File: src/rtl/riscv_ctrl_pkg.sv
// Shared encodings for the RV32I-subset multi-cycle control unit.
package riscv_ctrl_pkg;

  localparam logic [6:0] OP_R   = 7'b0110011;
  localparam logic [6:0] OP_LW  = 7'b0000011;
  localparam logic [6:0] OP_SW  = 7'b0100011;
  localparam logic [6:0] OP_BEQ = 7'b1100011;

  localparam logic [1:0] ALU_OP_ADD   = 2'b00;
  localparam logic [1:0] ALU_OP_SUB   = 2'b01;
  localparam logic [1:0] ALU_OP_FUNCT = 2'b10;

  localparam logic [1:0] SRC_A_PC     = 2'b00;
  localparam logic [1:0] SRC_A_OLD_PC = 2'b01;
  localparam logic [1:0] SRC_A_RS1    = 2'b10;

  localparam logic [1:0] SRC_B_RS2  = 2'b00;
  localparam logic [1:0] SRC_B_FOUR = 2'b01;
  localparam logic [1:0] SRC_B_IMM  = 2'b10;

  typedef enum logic [3:0] {
    S_IDLE,
    S_FETCH,
    S_DECODE,
    S_MEM_ADDR,
    S_MEM_RD,
    S_MEM_WB,
    S_MEM_WR,
    S_EXEC,
    S_R_WB,
    S_BRANCH,
    S_TRAP,
    S_ERROR
  } ctrl_state_e;

endpackage

File: src/rtl/mem_wait_timer.sv
// Counts memory wait cycles and flags when the configured limit is reached.
module mem_wait_timer #(
  parameter int unsigned TIMEOUT_CYCLES = 16,
  parameter int unsigned TMR_W          = 5
) (
  input  logic clk,
  input  logic reset,
  input  logic clear,
  input  logic count_en,
  output logic timeout
);

  logic [TMR_W-1:0] cnt_q, cnt_d;

  always_comb begin
    cnt_d = cnt_q;
    if (clear)         cnt_d = '0;
    else if (count_en) cnt_d = cnt_q + TMR_W'(1);
  end

  always_ff @(posedge clk) begin
    if (reset) cnt_q <= '0;
    else       cnt_q <= cnt_d;
  end

  // A limit of zero disables the timeout entirely.
  assign timeout = (TIMEOUT_CYCLES != 0) && (cnt_q == TMR_W'(TIMEOUT_CYCLES));

endmodule

File: src/rtl/main_control_fsm.sv
// Multi-cycle main control FSM: sequences fetch/decode/execute/memory/writeback
// and drives datapath selects, enables and alu_op.
module main_control_fsm
  import riscv_ctrl_pkg::*;
#(
  parameter int unsigned TIMEOUT_CYCLES = 16,
  parameter int unsigned TMR_W          = 5
) (
  input  logic       clk,
  input  logic       reset,
  input  logic [6:0] opcode,
  input  logic       zero,
  input  logic       mem_ready,
  output logic       pc_en,
  output logic       pc_source,
  output logic       i_or_d,
  output logic       mem_read,
  output logic       mem_write,
  output logic       ir_write,
  output logic       reg_write,
  output logic       mem_to_reg,
  output logic [1:0] alu_src_a,
  output logic [1:0] alu_src_b,
  output logic [1:0] alu_op,
  output logic       instr_done,
  output logic       illegal_instr,
  output logic       bus_error
);

  ctrl_state_e state_q, state_d;
  logic        wait_state;
  logic        timeout;

  assign wait_state = (state_q == S_FETCH) || (state_q == S_MEM_RD) || (state_q == S_MEM_WR);

  // Any state change clears the counter, which covers entry into every wait state.
  mem_wait_timer #(
    .TIMEOUT_CYCLES(TIMEOUT_CYCLES),
    .TMR_W         (TMR_W)
  ) u_wait_timer (
    .clk     (clk),
    .reset   (reset),
    .clear   (state_d != state_q),
    .count_en(wait_state && !mem_ready),
    .timeout (timeout)
  );

  always_ff @(posedge clk) begin
    if (reset) state_q <= S_IDLE;
    else       state_q <= state_d;
  end

  always_comb begin
    state_d       = state_q;
    pc_en         = 1'b0;
    pc_source     = 1'b0;
    i_or_d        = 1'b0;
    mem_read      = 1'b0;
    mem_write     = 1'b0;
    ir_write      = 1'b0;
    reg_write     = 1'b0;
    mem_to_reg    = 1'b0;
    alu_src_a     = SRC_A_PC;
    alu_src_b     = SRC_B_RS2;
    alu_op        = ALU_OP_ADD;
    instr_done    = 1'b0;
    illegal_instr = 1'b0;
    bus_error     = 1'b0;

    unique case (state_q)
      S_IDLE: state_d = S_FETCH;
      S_FETCH: begin
        mem_read  = 1'b1;
        alu_src_a = SRC_A_PC;
        alu_src_b = SRC_B_FOUR;
        alu_op    = ALU_OP_ADD;
        if (mem_ready) begin
          ir_write = 1'b1;
          pc_en    = 1'b1;
          state_d  = S_DECODE;
        end else if (timeout) begin
          state_d = S_ERROR;
        end
      end
      S_DECODE: begin
        alu_src_a = SRC_A_OLD_PC;
        alu_src_b = SRC_B_IMM;
        unique case (opcode)
          OP_LW, OP_SW: state_d = S_MEM_ADDR;
          OP_R:         state_d = S_EXEC;
          OP_BEQ:       state_d = S_BRANCH;
          default:      state_d = S_TRAP;
        endcase
      end
      S_MEM_ADDR: begin
        alu_src_a = SRC_A_RS1;
        alu_src_b = SRC_B_IMM;
        state_d   = (opcode == OP_LW) ? S_MEM_RD : S_MEM_WR;
      end
      S_MEM_RD: begin
        mem_read = 1'b1;
        i_or_d   = 1'b1;
        if (mem_ready)    state_d = S_MEM_WB;
        else if (timeout) state_d = S_ERROR;
      end
      S_MEM_WB: begin
        reg_write  = 1'b1;
        mem_to_reg = 1'b1;
        instr_done = 1'b1;
        state_d    = S_FETCH;
      end
      S_MEM_WR: begin
        mem_write = 1'b1;
        i_or_d    = 1'b1;
        if (mem_ready) begin
          instr_done = 1'b1;
          state_d    = S_FETCH;
        end else if (timeout) begin
          state_d = S_ERROR;
        end
      end
      S_EXEC: begin
        alu_src_a = SRC_A_RS1;
        alu_src_b = SRC_B_RS2;
        alu_op    = ALU_OP_FUNCT;
        state_d   = S_R_WB;
      end
      S_R_WB: begin
        alu_src_a  = SRC_A_RS1;
        alu_src_b  = SRC_B_RS2;
        alu_op     = ALU_OP_FUNCT;
        reg_write  = 1'b1;
        instr_done = 1'b1;
        state_d    = S_FETCH;
      end
      S_BRANCH: begin
        alu_src_a  = SRC_A_RS1;
        alu_src_b  = SRC_B_RS2;
        alu_op     = ALU_OP_SUB;
        pc_source  = 1'b1;
        pc_en      = zero;
        instr_done = 1'b1;
        state_d    = S_FETCH;
      end
      S_TRAP:  illegal_instr = 1'b1;
      S_ERROR: bus_error     = 1'b1;
      default: state_d = S_IDLE;
    endcase
  end

endmodule

File: config.mk
export PLATFORM = asap7
export DESIGN_NAME = main_control_fsm
export DESIGN_NICKNAME = d
export VERILOG_FILES = /design/src/rtl/riscv_ctrl_pkg.sv /design/src/rtl/mem_wait_timer.sv /design/src/rtl/main_control_fsm.sv
export SDC_FILE = /design/constraint.sdc
export NUM_CORES = 1
export LEC_CHECK = 0
export BUFFER_PORTS_ARGS = -buffer_cell BUFx2_ASAP7_75t_R
export CORE_AREA = 1.5 1.5 7 7.2
export CORNER = BC
export DETAILED_ROUTE_END_ITERATION = 8
export DIE_AREA = 0 0 8.5 8.7
export GPL_TIMING_DRIVEN = 0
export HOLD_SLACK_MARGIN = 15.0
export PLACE_DENSITY = 0.8
export SLEW_MARGIN = 20
export SYNTH_ARGS = -nofsm -noshare
export SYNTH_HDL_FRONTEND = slang
export SYNTH_SLANG_ARGS = --single-unit
File: constraint.sdc
# times in ps, capacitances in fF
create_clock -name clk -period 220 [get_ports clk]
set_input_delay 11 -clock clk [delete_from_list [all_inputs] [get_ports clk]]
set_output_delay 11 -clock clk [all_outputs]
set_load 0.5 [all_outputs]
==> results.toml <==
[synthesis]
async_reset_ff_share_pct = 0
syn_inst = 141
ys_seq_area_share_pct = 16.6
synth_compound_area_share_pct = 24.2
synth_area_leaders = "DFFHQNx1 (17%), AND2x2 (10%), AND3x1 (6.1%)"
synth_simple_gate_area_share_pct = 44.4
synth_xor_area_share_pct = 4.05
syn_area_um2 = 15.8
yosys.cell_types.count = 33
synth_fa_ha_area_share_pct = 0.829
synth_common_cells = "AND2x2 (19), INVx1 (13), AND3x1 (11), NOR2x1 (11)"
post-synth-top-count-cell = "AND2x2"
synth_area_leader_cell = "DFFHQNx1"
avgSynthCellArea_um2 = 0.112
ys_ff_latch = 9
synth_top_area_share_pct = 16.6
synth_comb_area_leader = "simple AND/OR/NAND/NOR gates"
synth_ff_type = "DFFHQNx1"
yosysWarnings = 1
syn-num-nets = 152

[outcome]
status = "completed"

[timing]
fmax_ghz = 4.67
rsz0062_at_grt = "no"
hold_violations = 0
finalSetupViolCount = 0
worst_slew_pin_slew_ps = 50.1
slew_viol_final = 0
finalCritPeriodShare_pct = 97.3
finalCriticalPeriod_ps = 214
finalSetupTns_ps = 0
layout_setup_ws_ps = 5.99
skew_ps = 1.86
slew_headroom_pct = 84.4

[route]
detailroute.via_count = 1346
drt_iter0_drc = 20
dr.pass1.iters = 2
wirelength_um = 344
drc_errors = 0
ant_nets = 0
wl_per_cell_um = 1.61
via_per_inst = 6.29

[power]
powerDensity_nw_per_um2 = 13200
p_leak_nw = 13.2
power_switching_mw = 0.0941
pwr-share-seq_pct = 28.4
p_comb_share_pct = 53.7
internal_power_mw = 0.163
clock_power_share_pct = 18.0
switching_share_pct = 36.6
peakVddDrop_mv = 4.31

[worst_setup_path]
path_max_fanout = 9
critical_path.startpoint_type = "flop"
worstSetupPathType = "reg -> reg"
crit_arrival_ps = 236
max_stage_delay_ps = 49
endpoint_kind = "flop"
r2r-start = "state_q[2]"
crit_required_ps = 242
critical_path.startpoint = "state_q[2]"
path_cells = "INVx1, OR4x1, OA222x2, AO31x2, AND5x2, AND3x2"
cpMaxStageDelayCell = "DFFHQNx1"

[placement]
place_congestion = 0.514
dp_hpwl_um = 280
port_buffers = 26
place_ws_ps = 3.04

[die]
initial_utilization_pct = 53.8
coreArea_um2 = 29.5
dieArea_um2 = 74.0
die_w_um = 8.50
num_io_pins = 28
die_y_um = 8.70
fp-row-count = 20

[final_layout]
drive_gt1_share_pct = 53.4
fillCellCount = 165
nNetsFinal = 186
area_growth_pct = 22.6
n_antenna_cell = 0

[cts]
cts_setup_buffers = 0
cts_tree = "done"
clockBufferDepth = 2
htreeDepth = 1
hold_buffers = 3
clkLatencyLatePin_ps = 29
clock-sinks = 9
clkTransAtPathRegs_ps = 12
cts_root_buffer = "BUFx2"
cts_buffers = 3
cts-resized-gates = 0

[grt]
grt_pass1_vias = 1328
overflow = 0
grt_pass1_wl_um = 587
grtUsageTotal_pct = 6.05
grt_max_degree = 11

[worst_hold_path]
min_path_type = "in -> reg"
min-delay-start = "opcode[1]"

[job]
maxCapViolations = 0
-- power by group through the flow --
stage,Clock [mW],Sequential (mW),Combinational [mW]
after global placement,0,0.0748,0.136
after floorplan,0,0.0744,0.109
after CTS,0.0458,0.0729,0.139
after detailed placement,0,0.0749,0.137
final,0.0461,0.0729,0.138
after global routing,0.0492,0.0731,0.144
-- placed cells by master (no fill, tap or decap), types with 2 or more instances in the layout --
cell      instances
AND2x2           19
AND3x1           11
AND3x2            5
AND4x1            5
AND5x1            2
AND5x2            2
AO21x1            9
AO22x1            2
AO31x2            2
AOI21x1           3
BUFx2            38
BUFx3             2
BUFx6f            2
DFFHQNx1          9
INVx1            13
INVx2             3
NAND2x1           4
NOR2x1           11
OA211x2           3
OA21x2            6
OAI21x1           2
OR3x1             4
OR3x2             2
OR5x1             3
XNOR2x2           4
-- layer usage --
| layer | global-route usage (%) | wire, um | vias up | share of wire [%] |
|---|---|---|---|---|
| M7 | 0 | 0 | - | 0 |
| M6 | 0 | 0 | 0 | 0 |
| M5 | 1.33 | 15 | 0 | 4.4 |
| M4 | 2.81 | 33 | 22 | 9.6 |
| M3 | 13.0 | 175 | 67 | 51 |
| M2 | 12.1 | 119 | 693 | 35 |
| M1 | - | - | 564 | - |
-- flip-flops by register name, indices dropped and copies added (netlist names) --
name and cells:
state_q 4, u_wait_timer.cnt_q 5
-- kinds of logic after synthesis --
group / after synthesis
DFF: 9
and+or+nand+nor: 71
buffers and inverters: 25
adders and majority gates: 1
AOI/OAI and AO/OA: 31
xor gates and xnor gates: 4
-- through the flow --
stage | hold slack [ps] | instance area, um2 | util, % | power, mW | instances
2_1_floorplan | 23.4 | 15.8 | - | 0.183 | 141
3_3_place_gp | 25.4 | 18.9 | 64.2 | 0.210 | 207
3_5_place_dp | 25.8 | 18.9 | 64.2 | 0.212 | 207
4_1_cts | 16.5 | 19.4 | 65.9 | 0.257 | 214
5_1_grt | 16.8 | 19.4 | 65.9 | 0.266 | 214
6_report | 16.1 | 19.4 | 65.9 | 0.257 | 214
-- worst max-delay path, delay by kind of cell, from the launching register on --
| family | cells | cell delay, ps |
|---|---|---|
| flip-flops | 1 | 49 |
| buffers and inverters | 1 | 33 |
| AO/OA/AOI/OAI | 2 | 46 |
| AND/OR/NAND/NOR | 3 | 77 |
-- area by class of cell --
type	count	area [um2]	area share (%)
clock buffers	4	0.292	1.50
multi-input cells	107	11.6	60.0
plain buffers	9	0.831	4.28
repair buffers	29	2.11	10.9
flip-flops and latches	9	2.62	13.5
well taps	40	1.17	6.01
inverters	16	0.744	3.83
-- path summary, 6_finish.rpt --
path,endpoint,slack [ps],cells after the start
max,u_wait_timer.cnt_q[1],6,6
max reg2reg,u_wait_timer.cnt_q[1],6,6
min reg2reg,u_wait_timer.cnt_q[4],63,2
min,state_q[0],16,4
Power figures use the tool's default switching activity.
